<file path="src/rtl/iron_violet_pkg.sv">
// Shared types for the note sequencer: note codes, FSM states and melody step layout.
// Step byte: [7]=rest, [6:5]=note, [4:0]=duration in ticks.
package iron_violet_pkg;

  typedef enum logic [1:0] {
    NOTE_FS5 = 2'd0,
    NOTE_A5  = 2'd1,
    NOTE_CS6 = 2'd2,
    NOTE_E6  = 2'd3
  } note_e;

  typedef enum logic [1:0] {
    ST_IDLE = 2'd0,
    ST_NOTE = 2'd1,
    ST_REST = 2'd2,
    ST_GAP  = 2'd3
  } seq_state_e;

  localparam int STEP_W        = 8;
  localparam int STEP_REST_BIT = 7;
  localparam int STEP_NOTE_LSB = 5;
  localparam int STEP_DUR_W    = 5;

  typedef struct packed {
    logic                  rest;
    note_e                 note;
    logic [STEP_DUR_W-1:0] dur;
  } step_t;

  function automatic step_t unpack_step(input logic [STEP_W-1:0] b);
    step_t s;
    s.rest = b[STEP_REST_BIT];
    s.note = note_e'(b[STEP_NOTE_LSB +: 2]);
    s.dur  = b[STEP_DUR_W-1:0];
    return s;
  endfunction

endpackage

</file>
<file path="src/rtl/note_sequencer_tick_gen.sv">
// Duration prescaler: tick is high in the last cycle of every TICK_DIV-cycle period.
// Latency: first tick TICK_DIV cycles after clr drops; no backpressure, clr restarts the period.
module tick_gen #(
  parameter int TICK_DIV = 10
) (
  input  logic clk,
  input  logic rst_n,
  input  logic clr,
  output logic tick
);

  localparam int W = (TICK_DIV > 1) ? $clog2(TICK_DIV) : 1;
  localparam logic [W-1:0] LAST = W'(TICK_DIV - 1);

  logic [W-1:0] cnt_q;

  always_ff @(posedge clk or negedge rst_n) begin
    if (!rst_n) begin
      cnt_q <= '0;
    end else if (clr || (cnt_q == LAST)) begin
      cnt_q <= '0;
    end else begin
      cnt_q <= cnt_q + W'(1);
    end
  end

  assign tick = (cnt_q == LAST);

endmodule

</file>
<file path="src/rtl/note_sequencer.sv">
// Walks a packed melody table and drives oscillator enable/note select with tick-based durations.
// Latency: outputs reflect step 0 one cycle after start; no backpressure, stop aborts next cycle.
module note_sequencer
  import iron_violet_pkg::*;
#(
  parameter int CLK_FREQ  = 50_000_000,
  parameter int TICK_HZ   = 100,
  parameter int NUM_STEPS = 8,
  parameter int GAP_TICKS = 1
) (
  input  logic                        clk,
  input  logic                        rst_n,
  input  logic                        start,
  input  logic                        stop,
  input  logic                        loop,
  input  logic [NUM_STEPS*STEP_W-1:0] seq_data,
  output logic                        en,
  output logic [1:0]                  note_sel,
  output logic [3:0]                  step_idx,
  output logic                        busy,
  output logic                        done
);

  localparam int TICK_DIV = CLK_FREQ / TICK_HZ;
  localparam logic [STEP_DUR_W-1:0] GAP_DUR  = STEP_DUR_W'(GAP_TICKS);
  localparam logic [3:0]            LAST_IDX = 4'(NUM_STEPS - 1);

  seq_state_e            state_q, state_d;
  logic [3:0]            idx_q, idx_d;
  logic [STEP_DUR_W-1:0] dur_q, dur_d;
  logic [STEP_DUR_W-1:0] tcnt_q, tcnt_d;
  logic                  en_q, en_d;
  note_e                 note_q, note_d;
  logic                  busy_q, busy_d;
  logic                  done_q, done_d;

  logic                  tick, tick_clr;
  step_t                 steps [NUM_STEPS];
  step_t                 nxt_step, ld_step;
  logic [3:0]            nxt_idx, ld_idx;
  logic [STEP_DUR_W-1:0] target;
  logic                  phase_done, load_next, load_first, do_load, finish;

  tick_gen #(.TICK_DIV(TICK_DIV)) u_tick_gen (
    .clk   (clk),
    .rst_n (rst_n),
    .clr   (tick_clr),
    .tick  (tick)
  );

  always_comb begin
    for (int k = 0; k < NUM_STEPS; k++) begin
      steps[k] = unpack_step(seq_data[k*STEP_W +: STEP_W]);
    end
  end

  always_comb begin
    nxt_idx  = idx_q + 4'd1;
    nxt_step = steps[0];
    for (int k = 0; k < NUM_STEPS; k++) begin
      if (4'(k) == nxt_idx) nxt_step = steps[k];
    end
  end

  always_comb begin
    state_d    = state_q;
    idx_d      = idx_q;
    dur_d      = dur_q;
    tcnt_d     = tcnt_q;
    en_d       = en_q;
    note_d     = note_q;
    busy_d     = busy_q;
    done_d     = 1'b0;
    tick_clr   = (state_q == ST_IDLE);
    load_next  = 1'b0;
    load_first = 1'b0;
    do_load    = 1'b0;
    finish     = 1'b0;
    ld_step    = steps[0];
    ld_idx     = 4'd0;

    target     = (state_q == ST_GAP) ? GAP_DUR : dur_q;
    phase_done = tick && (tcnt_q == target - 5'd1);
    if (tick && !phase_done) tcnt_d = tcnt_q + 5'd1;

    case (state_q)
      ST_IDLE: if (start) load_first = 1'b1;
      ST_NOTE: begin
        if (phase_done) begin
          if (GAP_TICKS > 0) begin
            state_d  = ST_GAP;
            en_d     = 1'b0;
            tcnt_d   = '0;
            tick_clr = 1'b1;
          end else begin
            load_next = 1'b1;
          end
        end
      end
      ST_REST, ST_GAP: if (phase_done) load_next = 1'b1;
      default: ;
    endcase

    // A zero-duration step or running off the table both end the sequence.
    if (load_next) begin
      if ((idx_q == LAST_IDX) || (nxt_step.dur == '0)) begin
        if (loop) load_first = 1'b1;
        else      finish     = 1'b1;
      end else begin
        do_load = 1'b1;
        ld_step = nxt_step;
        ld_idx  = nxt_idx;
      end
    end

    if (load_first) begin
      if (steps[0].dur == '0) begin
        finish = 1'b1;
      end else begin
        do_load = 1'b1;
        ld_step = steps[0];
        ld_idx  = 4'd0;
      end
    end

    if (do_load) begin
      state_d  = ld_step.rest ? ST_REST : ST_NOTE;
      idx_d    = ld_idx;
      dur_d    = ld_step.dur;
      en_d     = !ld_step.rest;
      busy_d   = 1'b1;
      tcnt_d   = '0;
      tick_clr = 1'b1;
      if (!ld_step.rest) note_d = ld_step.note;
    end

    if (finish) begin
      state_d  = ST_IDLE;
      idx_d    = 4'd0;
      en_d     = 1'b0;
      busy_d   = 1'b0;
      done_d   = 1'b1;
      tcnt_d   = '0;
      tick_clr = 1'b1;
    end

    // Stop overrides everything, including a same-cycle start or sequence end.
    if (stop) begin
      state_d  = ST_IDLE;
      idx_d    = 4'd0;
      en_d     = 1'b0;
      busy_d   = 1'b0;
      done_d   = 1'b0;
      tcnt_d   = '0;
      tick_clr = 1'b1;
    end
  end

  always_ff @(posedge clk or negedge rst_n) begin
    if (!rst_n) begin
      state_q <= ST_IDLE;
      idx_q   <= 4'd0;
      dur_q   <= '0;
      tcnt_q  <= '0;
      en_q    <= 1'b0;
      note_q  <= NOTE_FS5;
      busy_q  <= 1'b0;
      done_q  <= 1'b0;
    end else begin
      state_q <= state_d;
      idx_q   <= idx_d;
      dur_q   <= dur_d;
      tcnt_q  <= tcnt_d;
      en_q    <= en_d;
      note_q  <= note_d;
      busy_q  <= busy_d;
      done_q  <= done_d;
    end
  end

  assign en       = en_q;
  assign note_sel = note_q;
  assign step_idx = idx_q;
  assign busy     = busy_q;
  assign done     = done_q;

endmodule

</file>
<file path="config.mk">
export PLATFORM = ihp-sg13g2
export DESIGN_NAME = note_sequencer
export DESIGN_NICKNAME = d
export VERILOG_FILES = /design/src/rtl/iron_violet_pkg.sv /design/src/rtl/note_sequencer_tick_gen.sv /design/src/rtl/note_sequencer.sv
export SDC_FILE = /design/constraint.sdc
export NUM_CORES = 1
export LEC_CHECK = 0
export BUFFER_PORTS_ARGS = -buffer_cell sg13g2_buf_1
export CORE_MARGIN = 35
export CORE_UTILIZATION = 60
export CTS_CLUSTER_SIZE = 8
export DETAILED_ROUTE_END_ITERATION = 12
export GPL_TIMING_DRIVEN = 0
export PLACE_DENSITY = 0.87
export SETUP_SLACK_MARGIN = 0.3
export SLEW_MARGIN = 20
export SYNTH_ARGS = -nofsm -noshare
export SYNTH_HDL_FRONTEND = slang
export SYNTH_SLANG_ARGS = --single-unit
</file>
<file path="constraint.sdc">
create_clock -name clk -period 3.7 [get_ports clk]
set_input_delay 0.185 -clock clk [delete_from_list [all_inputs] [get_ports clk]]
set_output_delay 0.185 -clock clk [all_outputs]
set_load 0.03 [all_outputs]
</file>
==> key figures, run 1 <==
Min path
  • Worst hold path class: in2reg

GRT
  • Grt total ovfl: 0
  • Vias in the first global route: 3340
  • First-pass GRT wire length: 21.83 mm
  • Antenna violations before repair: 0
  • Total Routing Usage GR: 6.609%
  • Pin count of the biggest net entering global routing: 9

Floorplanning
  • Die area: 0.02855 mm^2
  • Die W: 169.0 um
  • Die span in y: 169.0 um
  • Core region area: 0.009344 mm^2
  • Tapcells: 0
  • Top-level port count: 78
  • Core Rows: 25
  • Initial core utilization: 62.89%

Routing
  • Routed len/inst: 26.60 um
  • Detailed Routing Iterations Pass 1: 5
  • DR vias: 3365
  • Iter 0 DRT Violations: 266
  • ANT nets after route: 0
  • Routed WL: 14.26 mm
  • Vias per inst: 6.278
  • # DRC: 0

Critical path
  • Worst endpoint required time: 3.81 ns
  • Top delay family on crit path: buffers and inverters
  • WS Path Type: reg2reg
  • Worst Path Max Fanout: 8
  • Most used cell, CP: a221oi_1
  • CP Capture Type: flip-flop
  • Buffers plus inverters on the worst setup path: 6
  • CP Cell Sequence: buf_16, buf_1, nor3_2, mux2_1, o21ai_1, a221oi_1, a221oi_1, buf_1, a221oi_1, buf_2, buf_1, a221oi_1, buf_2, a21o_1
  • Type of origin of the critical path: flip-flop
  • Crit path largest cell delay: 0.33 ns
  • Crit path DAT: 2.58 ns
  • Slowest CP cell: nor3_2

Clock tree
  • Setup Buffers After CTS: 0
  • # resized after CTS: 0
  • Clock Tree Root: buf_4
  • Clk Latency, worst-skew pair: 0.23 ns
  • CTS tree: built
  • Sinks on Clock Net: 40
  • Worst-path clk slew: 0.04 ns
  • TritonCTS buffer count: 9
  • CTS H-Tree Depth: 3
  • Hold_buf cts: 0
  • Clk buf depth: 2

STA
  • F_max: 0.4047 GHz
  • Final Skew: 0.005103 ns
  • Tmin final: 2.471 ns
  • Setup tns final: 0 ns
  • Pins over their fanout limit: 0
  • Max transition margin: 86.11%
  • Worst slew pin tran: 0.3483 ns
  • Pins Over Slew Limit: 0
  • # setup viols final: 0
  • RSZ-0062 raised after global routing: no
  • Final Hold Viols: 0
  • Final period utilization: 66.78%
  • Final Worst Setup Slack: 1.229 ns

Layout
  • Antenna Cells: 0
  • P&R area growth vs syn: 14.57%
  • Nets@finish: 607
  • Ratio of cells with drive above 1 in the final layout: 5.410%

Placement
  • DP HPWL: 12.13 mm
  • RD Place Congestion: 0.5851
  • Pre-CTS WS: 1.288 ns
  • IO Port Bufs: 77

Yosys
  • Yosys reg bits: 40
  • Seq/Total Area, Yosys: 33.35%
  • Synth cell types: 37
  • Post-synth top flop: dfrbpq_1
  • Syn_nets: 496
  • Cell Area, Synth: 0.005877 mm^2
  • Post-Syn Area per Cell: 13.76 um^2
  • Synth Instances: 427
  • Warnings, synthesis: 1

Power
  • Static Leak: 197.0 nW
  • Pwr/cell area: 169.0 mW/mm^2
  • Max VDD drop: 2.338 mV

Outcome
  • Status: finished clean

Flow run
  • Max-cap viol count: 0
path summary, 6_finish.rpt:
kind / start / to / slack, ns / depth (start not counted)
max in group asynchronous: rst_n / en / 2.86 / 4
max reg2reg: step_idx[2] / en / 1.23 / 14
max: step_idx[2] / en / 1.23 / 14
min: loop / done / 0.15 / 2
min reg2reg: note_sel[1] / note_sel[1] / 0.31 / 2
min in group asynchronous: rst_n / u_tick_gen.cnt_q[7] / 0.30 / 2
per-stage QoR:
stage	hold WS [ns]	utilization, %	total power, mW	std cells	area [um^2]
3_5_place_dp	0.3023	70.66	0.9647	527	6603
3_3_place_gp	0.2982	68.87	0.9478	504	6436
4_1_cts	0.1400	72.06	1.144	536	6733
6_report	0.1475	72.06	1.138	536	6733
2_1_floorplan	0.2712	-	0.8798	427	5877
5_1_grt	0.1250	72.06	1.189	536	6733
flip-flops by register name (all words and copies together) (netlist names):
register	cells
state_q	2
step_idx	4
en	1
done	1
note_sel	2
u_tick_gen.cnt_q	19
tcnt_q	5
busy	1
dur_q	5
power breakdown:
group | switching, mW | internal, mW
Clock | 0.0911 | 0.0890
Sequential | 0.0286 | 0.662
Combinational | 0.147 | 0.120
final cells by class:
| cell class | instances | area (um^2) |
|---|---|---|
| multi-input cells | 328 | 3427 |
| fillers | 467 | 2611 |
| repair buffers | 100 | 725.8 |
| inverters | 24 | 136.1 |
| clock buffers | 9 | 130.6 |
| flip-flops and latches | 40 | 1960 |
| plain buffers | 35 | 353.8 |
metal layers:
layer,routed length (um),track usage (%)
Metal2,7216,17.01
Metal4,722,0
Metal5,0,0
Metal3,6316,10.15
synth_stat cells (3+ instances only):
cell type  count  area, um^2
a21oi_1       22       199.6
o21ai_1       35       317.5
a21o_1        10       127.0
dfrbpq_1      40        1960
a22oi_1       12       130.2
nand3_1       12       108.9
buf_2          8       72.58
and3_1         4       50.80
or2_1         18       163.3
nand2b_1      20       181.4
nand2_1       27       196.0
xnor2_1       17       246.8
xor2_1        11       159.7
nor2b_1        6       54.43
and2_1        17       154.2
a221oi_1      18       261.3
nor2_1        43       312.1
nand3b_1       4       50.80
and4_1         3       43.55
nand4_1        6       65.32
nor3_1        10       90.72
buf_1         22       159.7
inv_1         23       125.2
nor4_1         7       76.20
mux2_1        13       235.9
or3_1          5       63.50
worst reg2reg max path, delay by kind of cell (launching register included):
family          cells  stage delay [ns]
flops               1             0.21
compound gates      6             0.77
mux                 1             0.20
simple gates        1             0.34
buf+inv             6             0.83
placed cells by master (no fill, tap or decap), drive strengths merged, types with 7 or more instances in the layout:
| master | instances |
|---|---|
| a21oi | 23 |
| nand2 | 27 |
| a221oi | 18 |
| nand3 | 12 |
| xnor2 | 17 |
| and2 | 17 |
| nor2b | 7 |
| inv | 24 |
| dfrbpq | 40 |
| a22oi | 12 |
| o21ai | 35 |
| xor2 | 11 |
| nor2 | 45 |
| buf | 144 |
| or2 | 18 |
| a21o | 10 |
| nor4 | 7 |
| nor3 | 11 |
| nand2b | 20 |
| mux2 | 14 |
cells by family after synthesis:
logic type | share of synthesized area, %
XOR/XNOR | 6.916
AO/OA/AOI/OAI | 17.87
multiplexers | 5.002
flip-flops | 33.35
AND/OR/NAND/NOR | 28.53
buffers and inverters | 8.337
No activity file was read; power rests on OpenSTA's default activity.
==> run 2, diff against run 1 <==
--- a/config.mk
+++ b/config.mk
@@ -7,11 +7,11 @@
 export LEC_CHECK = 0
 export BUFFER_PORTS_ARGS = -buffer_cell sg13g2_buf_1
 export CORE_MARGIN = 35
-export CORE_UTILIZATION = 60
+export CORE_UTILIZATION = 57
 export CTS_CLUSTER_SIZE = 8
 export DETAILED_ROUTE_END_ITERATION = 12
 export GPL_TIMING_DRIVEN = 0
-export PLACE_DENSITY = 0.87
+export PLACE_DENSITY = 0.83
 export SETUP_SLACK_MARGIN = 0.3
 export SLEW_MARGIN = 20
 export SYNTH_ARGS = -nofsm -noshare
==> constraint.sdc (replaced) <==
create_clock -name clk -period 2.4 [get_ports clk]
set_input_delay 0.12 -clock clk [delete_from_list [all_inputs] [get_ports clk]]
set_output_delay 0.12 -clock clk [all_outputs]
set_load 0.03 [all_outputs]
==> run 2 against run 1 <==
Power increased by 59%; largest power group unchanged; final area increased by 5.0%; critical path type unchanged; critical path depth increased by 2; die area increased by 3.1%; maximum frequency increased by 22%; sequential share of layout area decreased by 1.3 points.
==> key figures, run 2 (synthesis gave the netlist of run 1 again) <==
GRT
  • Total Routing Usage GR: 6.902% (+0.29 points)
  • First-pass GRT wire length: 23.05 mm (+5.6%)
  • Pin count of the biggest net entering global routing: 9 (unchanged)
  • Antenna violations before repair: 0 (unchanged)
  • Vias in the first global route: 3451 (+3.3%)
  • Grt total ovfl: 0 (unchanged)

Outcome
  • Status: finished clean

Clock tree
  • TritonCTS buffer count: 9 (unchanged)
  • Clock Tree Root: buf_4
  • Sinks on Clock Net: 40 (unchanged)
  • CTS H-Tree Depth: 3 (unchanged)
  • Clk Latency, worst-skew pair: 0.23 ns (about the same)
  • Clk buf depth: 2 (unchanged)
  • CTS tree: built
  • Worst-path clk slew: 0.04 ns (about the same)

Floorplanning
  • Die span in y: 171.5 um (+1.5%)
  • Initial core utilization: 59.04% (-3.9 points)
  • Die W: 171.5 um (+1.5%)
  • Die area: 0.02943 mm^2 (+3.1%)
  • Tapcells: 0 (unchanged)
  • Core Rows: 26 (+4.0%)
  • Core region area: 0.009954 mm^2 (+6.5%)
  • Top-level port count: 78 (unchanged)

Power
  • Total power: 1.805 mW (+59%)
  • Max VDD drop: 7.186 mV (+210%)
  • Static Leak: 220.6 nW (+12%)
  • Pwr/cell area: 255.2 mW/mm^2 (+51%)

Layout
  • Finished Layout Cells: 556 (+3.7%)
  • Nets@finish: 627 (+3.3%)
  • Antenna Cells: 0 (unchanged)
  • Max reg flops: 19 (unchanged)
  • Fill cells: 487 (+4.3%)
  • Top Registers: u_tick_gen.cnt_q x19, dur_q x5, tcnt_q x5
  • Most common cell after layout, fill and taps aside: buf_1
  • Multi-input gate area: 0.003458 mm^2 (+0.90%)
  • Register with the most flip-flops: u_tick_gen.cnt_q
  • Most frequent cells in the layout: buf_1, nor2_1, dfrbpq_1
  • Register area: 0.001965 mm^2 (+0.28%)
  • P&R area growth vs syn: 20.35%
  • Post-route cell area: 0.007073 mm^2 (+5.0%)
  • Ratio of cells with drive above 1 in the final layout: 9.712% (+4.3 points)

Placement
  • Placed Area: 0.006603 mm^2 (unchanged)
  • IO Port Bufs: 77 (unchanged)
  • RD Place Congestion: 0.5849 (about the same)
  • DP HPWL: 12.64 mm (+4.2%)
  • Pre-CTS WS: -0.02852 ns (-1.317 ns)
  • Placed insts: 527 (unchanged)

STA
  • Tmin final: 2.031 ns (-0.4395 ns)
  • F_max: 0.4923 GHz (+22%)
  • Final Worst Setup Slack: 0.3685 ns (-0.8605 ns)
  • # setup viols final: 0 (unchanged)
  • Max transition margin: 88.93% (+2.8 points)
  • Worst slew pin tran: 0.2776 ns (-0.07070 ns)
  • Final period utilization: 84.64% (+18 points)
  • RSZ-0062 raised after global routing: yes
  • Pins Over Slew Limit: 0 (unchanged)
  • Fin Hold WS: 0.1056 ns (-0.04188 ns)
  • Pins over their fanout limit: 0 (unchanged)
  • Final Skew: 0.007662 ns (+0.002559 ns)
  • Final Hold Viols: 0 (unchanged)

Routing
  • ANT nets after route: 0 (unchanged)
  • DR vias: 3622 (+7.6%)
  • Routed len/inst: 27.71 um (+4.2%)
  • # DRC: 0 (unchanged)
  • Detailed Routing Iterations Pass 1: 4 (-1)
  • Routed WL: 15.41 mm (+8.1%)
  • Vias per inst: 6.514 (+3.8%)
  • Iter 0 DRT Violations: 351 (+32%)

Critical path
  • Worst endpoint required time: 2.51 ns (-1.30 ns)
  • WS Path Type: reg2reg
  • CP Capture Type: flip-flop
  • Worst Path Max Fanout: 8 (unchanged)
  • Crit path DAT: 2.14 ns (-0.44 ns)
  • Type of origin of the critical path: flip-flop

Flow run
  • Max-cap viol count: 0 (unchanged)

Min path
  • Worst hold path class: in2reg
==> run 2: cell count changes in the layout (fill, tap and decap cells not counted), sizes merged <==
cell and change:
buf +20
==> run 2: worst paths after layout <==
kind / from / slack (ns) / cells past startpoint / to
worst min-delay path: loop / 0.11 / 2 / done
worst max register to register: step_idx[2] / 0.37 / 16 / en
min in group asynchronous: rst_n / 0.26 / 2 / tcnt_q[2]
max in group asynchronous: rst_n / 1.58 / 4 / u_tick_gen.cnt_q[12]
worst min register to register: note_sel[0] / 0.31 / 2 / note_sel[0]
worst max-delay path: step_idx[2] / 0.37 / 16 / en
==> run 2: timing repair <==
item                                    CTS  global route
endpoints found under the setup margin   20            19
hold buffers                              0             0
setup buffers                            13             7
gates resized for setup                  12            24
pin swaps                                 6            11
endpoints found under the hold margin     0             0
==> run 2: layer usage <==
layer	wire length, um	GRT usage (%)	vias up
Metal1	-	-	1769
Metal2	7657	18.03	1634
Metal3	6635	10.40	217
Metal4	1091	0	2
Metal5	20	0	-
==> run 2: critical path, stage by stage (launching register included) <==
cell      delay (ns)
dfrbpq_2        0.20
buf_16          0.08
buf_8           0.08
buf_2           0.09
buf_2           0.12
nor2_2          0.12
buf_8           0.12
a22oi_1         0.06
or2_1           0.12
a221oi_1        0.14
buf_2           0.12
a221oi_1        0.08
buf_2           0.12
buf_8           0.09
a221oi_1        0.11
buf_2           0.15
a21o_1          0.11
==> run 2: metrics by stage <==
step                setup TNS (ns)  utilization [%]
finish                           0            71.05
global route                     0            71.05
CTS                              0            68.99
detailed placement        -0.03478            66.33
global placement                 0            64.66
floorplan                        0                -
==> run 2: final cells by class <==
cell class                 instances  share of cell area [%]
sequential                        40                   27.78
buffer                            35                   5.387
clock buffer                       9                   1.847
timing repair buffer             120                   14.16
multi-input combinational        328                   48.90
inverter                          24                   1.924
==> run 2: where the power goes <==
part	internal, mW	total (mW)	switching [mW]
Combinational	0.203	0.453	0.250
Clock	0.137	0.287	0.149
Sequential	1.02	1.07	0.0449
==> run 3, diff against run 2 <==
--- a/config.mk
+++ b/config.mk
@@ -5,13 +5,14 @@
 export SDC_FILE = /design/constraint.sdc
 export NUM_CORES = 1
 export LEC_CHECK = 0
+export ABC_AREA = 1
 export BUFFER_PORTS_ARGS = -buffer_cell sg13g2_buf_1
 export CORE_MARGIN = 35
-export CORE_UTILIZATION = 57
+export CORE_UTILIZATION = 50
 export CTS_CLUSTER_SIZE = 8
 export DETAILED_ROUTE_END_ITERATION = 12
 export GPL_TIMING_DRIVEN = 0
-export PLACE_DENSITY = 0.83
+export PLACE_DENSITY = 0.78
 export SETUP_SLACK_MARGIN = 0.3
 export SLEW_MARGIN = 20
 export SYNTH_ARGS = -nofsm -noshare
==> constraint.sdc (replaced) <==
create_clock -name clk -period 1.8 [get_ports clk]
set_input_delay 0.09 -clock clk [delete_from_list [all_inputs] [get_ports clk]]
set_output_delay 0.09 -clock clk [all_outputs]
set_load 0.03 [all_outputs]
==> run 3 against run 2 <==
The run now ends with setup timing unresolved; maximum frequency fell by 4.2%; synthesized cell count fell by 3.7%; worst hold slack got worse by 0.078 ns; first-iteration DRC count fell by 19%; global-route usage fell by 0.29 points; die area rose by 0.16%; register-to-register slack got worse by 0.69 ns; critical path type unchanged.
==> key figures, run 3 <==
Outcome
  • Status: finished, violations left
  • Failing checks: setup timing

Power
  • Internal power: 1.628 mW (+20%)
  • Net Sw Power: 0.4237 mW (-4.5%)
  • Static Leak: 208.9 nW (-5.3%)
  • Sequential power share: 62.8% (+3.8 points)
  • Combinational power share: 16.4% (-8.7 points)
  • Pwr/cell area: 272.8 mW/mm^2 (+6.9%)
  • Sw Share: 20.65% (-3.9 points)
  • Clock power frac: 20.8% (+4.9 points)
  • Max VDD drop: 5.782 mV (-20%)

Yosys
  • Share of the synthesized area in the top cell type: 37.91% (+4.6 points)
  • Syn_nets: 480 (-3.2%)
  • Post-synthesis compound-gate area fraction: 14.81% (-3.1 points)
  • Warnings, synthesis: 1 (unchanged)
  • Top-count cell post-synth: nand2_1
  • Largest family of logic cells by synthesized area: simple AND/OR/NAND/NOR gates
  • Post-synth top flop: dfrbpq_1
  • Synth top area cells: dfrbpq_1, nand2_1, a21oi_1
  • Synth cell types: 33 (-11%)
  • Simple-gate share of the synthesized area: 36.08% (+7.6 points)
  • Synth Instances: 411 (-3.7%)
  • Yosys reg bits: 40 (unchanged)
  • Commonest cells in the netlist: nand2_1, a21oi_1, inv_1, nor2_1, dfrbpq_1
  • Cell taking the most area after synthesis: dfrbpq_1
  • Post-Syn Area per Cell: 12.58 um^2 (-8.6%)
  • Mux contribution to synthesized area: 0.3510% (-4.7 points)
  • Cell Area, Synth: 0.005169 mm^2 (-12%)
  • Xor/xnor share of the synthesized area: 2.527% (-4.4 points)
  • Seq/Total Area, Yosys: 37.91% (+4.6 points)

Layout
  • Nets@finish: 704 (+12%)
  • Most common cell after layout, fill and taps aside: buf_1
  • Most frequent cells in the layout: buf_1, nand2_2, nand2_1
  • Register with the most flip-flops: u_tick_gen.cnt_q
  • P&R area growth vs syn: 45.52%
  • Max reg flops: 19 (unchanged)
  • Top Registers: u_tick_gen.cnt_q x19, dur_q x5, tcnt_q x5
  • Ratio of cells with drive above 1 in the final layout: 27.39% (+18 points)
  • Antenna Cells: 0 (unchanged)

Floorplanning
  • Core region area: 0.009954 mm^2 (unchanged)
  • Core Rows: 26 (unchanged)
  • Die W: 171.7 um (about the same)
  • Initial core utilization: 51.93% (-7.1 points)
  • Top-level port count: 78 (unchanged)
  • Die span in y: 171.7 um (about the same)
  • Tapcells: 0 (unchanged)
  • Die area: 0.02947 mm^2 (+0.16%)

Critical path
  • Reg-to-Reg Start: step_idx[0]
  • WS Path Type: reg2reg
  • Slowest CP cell: dfrbpq_2
  • Worst Path Max Fanout: 8 (unchanged)
  • Worst endpoint required time: 1.90 ns (-0.61 ns)
  • Crit path DAT: 2.22 ns (+0.08 ns)
  • CP startpoint: step_idx[0]
  • Most used cell, CP: nand2_2
  • Reg2Reg Depth: 25 (+9)
  • Type of origin of the critical path: flip-flop
  • R2r endpoint: tcnt_q[4]
  • Crit path largest cell delay: 0.19 ns (about the same)
  • CP Capture Type: flip-flop
  • R2R setup slack: -0.32 ns (-0.69 ns)

Routing
  • Routed length on Metal3: 5.987 mm (-9.8%)
  • Vias per inst: 5.906 (-9.3%)
  • DR vias: 3774 (+4.2%)
  • Metal2 Wirelength: 9.217 mm (+20%)
  • Iter 0 DRT Violations: 284 (-19%)
  • Metal4 routed WL: 1.325 mm (+21%)
  • Routed len/inst: 25.89 um (-6.5%)
  • # DRC: 0 (unchanged)
  • Routed WL: 16.55 mm (+7.4%)
  • Detailed Routing Iterations Pass 1: 4 (unchanged)
  • ANT nets after route: 0 (unchanged)

Clock tree
  • Worst-path clk slew: 0.05 ns (about the same)
  • Clk buf depth: 2 (unchanged)
  • Clock Tree Root: buf_4
  • Sinks on Clock Net: 40 (unchanged)
  • CTS H-Tree Depth: 3 (unchanged)
  • TritonCTS buffer count: 9 (unchanged)
  • Clk Latency, worst-skew pair: 0.22 ns (about the same)
  • Hold_buf cts: 0 (unchanged)
  • CTS tree: built

STA
  • F_max: 0.4715 GHz (-4.2%)
  • Pins over their fanout limit: 0 (unchanged)
  • Max transition margin: 89.55% (+0.63 points)
  • RSZ-0062 raised after global routing: yes
  • Pins Over Slew Limit: 0 (unchanged)
  • # setup viols final: 26 (+26)
  • Final Worst Setup Slack: -0.3209 ns (-0.6895 ns)
  • Tmin final: 2.121 ns (+0.08949 ns)
  • Worst slew pin tran: 0.2619 ns (-0.01571 ns)
  • Fin Hold WS: 0.02781 ns (-0.07780 ns)
  • Final Skew: 0.006856 ns (-0.0008050 ns)
  • Final Hold Viols: 0 (unchanged)
  • Final period utilization: 117.8% (+33 points)

GRT
  • Total Routing Usage GR: 6.613% (-0.29 points)
  • Vias in the first global route: 3271 (-5.2%)
  • Grt total ovfl: 0 (unchanged)
  • Pin count of the biggest net entering global routing: 9 (unchanged)
  • Antenna violations before repair: 0 (unchanged)
  • First-pass GRT wire length: 21.90 mm (-5.0%)

Flow run
  • Max-cap viol count: 0 (unchanged)

Placement
  • RD Place Congestion: 0.5217 (-11%)
  • Pre-CTS WS: -0.5568 ns (-0.5283 ns)
  • DP HPWL: 10.79 mm (-15%)
  • IO Port Bufs: 77 (unchanged)

Min path
  • Hold Crit Start: stop
  • Worst hold stages: 2 (unchanged)
  • Hold Path End: done
  • Worst hold path class: in2reg
==> run 3: cell types whose count changed after synthesis, moves of 10 or more <==
| cell | change |
|---|---|
| nor3_1 | +15 |
| and2_1 | -16 |
| inv_2 | +11 |
| mux2_1 | -12 |
| or2_1 | -17 |
| buf_1 | -17 |
| xnor2_1 | -10 |
| nand2_2 | +14 |
| inv_1 | +19 |
| a221oi_1 | -18 |
| a21oi_1 | +26 |
| nand2_1 | +40 |
==> run 3: final cells by class <==
class                           instances  area (um^2)
Fill cell                             435         2431
Buffer                                 11        134.3
Inverter                               54        348.4
Sequential cell                        40         1970
Multi-Input combinational cell        306         3133
Timing Repair Buffer                  213         1762
Clock buffer                           15        174.2
==> run 3: worst max-delay path by stage <==
stage,to,slack (ns),cells past startpoint
finish,tcnt_q[4],-0.32,25
global route,tcnt_q[4],-0.44,22
CTS,state_q[0],-0.16,22
detailed placement,tcnt_q[1],-0.56,20
global placement,tcnt_q[0],-0.25,19
floorplan,state_q[0],0.07,19
==> run 3: worst max-delay path: cells and delay by family, from the launching register on <==
| kind | cells | cell delay (ns) |
|---|---|---|
| flip-flops | 1 | 0.19 |
| buffers and inverters | 8 | 0.68 |
| AND/OR/NAND/NOR | 17 | 1.13 |
==> run 3: repair_timing <==
action | 4_1_cts | 5_1_grt
endpoints found under the setup margin | 30 | 35
pin swaps | 22 | 31
resized for setup | 67 | 43
setup buffers | 50 | 68
==> run 3: power groups by stage <==
| stage | combinational (mW) | sequential, mW | clock (mW) |
|---|---|---|---|
| 2_1_floorplan | 0.138 | 1.31 | 0 |
| 3_3_place_gp | 0.233 | 1.30 | 0 |
| 3_5_place_dp | 0.246 | 1.30 | 0 |
| 4_1_cts | 0.296 | 1.29 | 0.425 |
| 5_1_grt | 0.365 | 1.29 | 0.469 |
| 6_report | 0.336 | 1.29 | 0.427 |
==> run 3: per-layer routing <==
layer / vias up / track usage, % / part of all wire [%]
Metal3: 197 / 8.871 / 36
Metal1: 1831 / - / -
Metal5: - / 0 / 0.091
Metal4: 2 / 0.1370 / 8.0
Metal2: 1744 / 18.53 / 56
==> run 3: cell families (layout without fill, tap and decap cells) <==
family,Yosys count,after routing
AOI/OAI and AO/OA,83,83
xor gates and xnor gates,9,9
buffers and inverters,65,293
DFF,40,40
muxes,1,1
and+or+nand+nor,213,213
==> run 3: metrics by stage <==
stage          cell area [um^2]  TNS, ns  util (%)  power [mW]  cells
5_1_grt                    7523   -8.593     75.57       2.125    639
2_1_floorplan              5247        0         -       1.448    411
3_3_place_gp               5806   -3.174     58.33       1.533    488
4_1_cts                    6855   -2.435     68.87       2.010    571
6_report                   7523   -5.071     75.57       2.052    639
3_5_place_dp               5937   -10.12     59.64       1.546    506
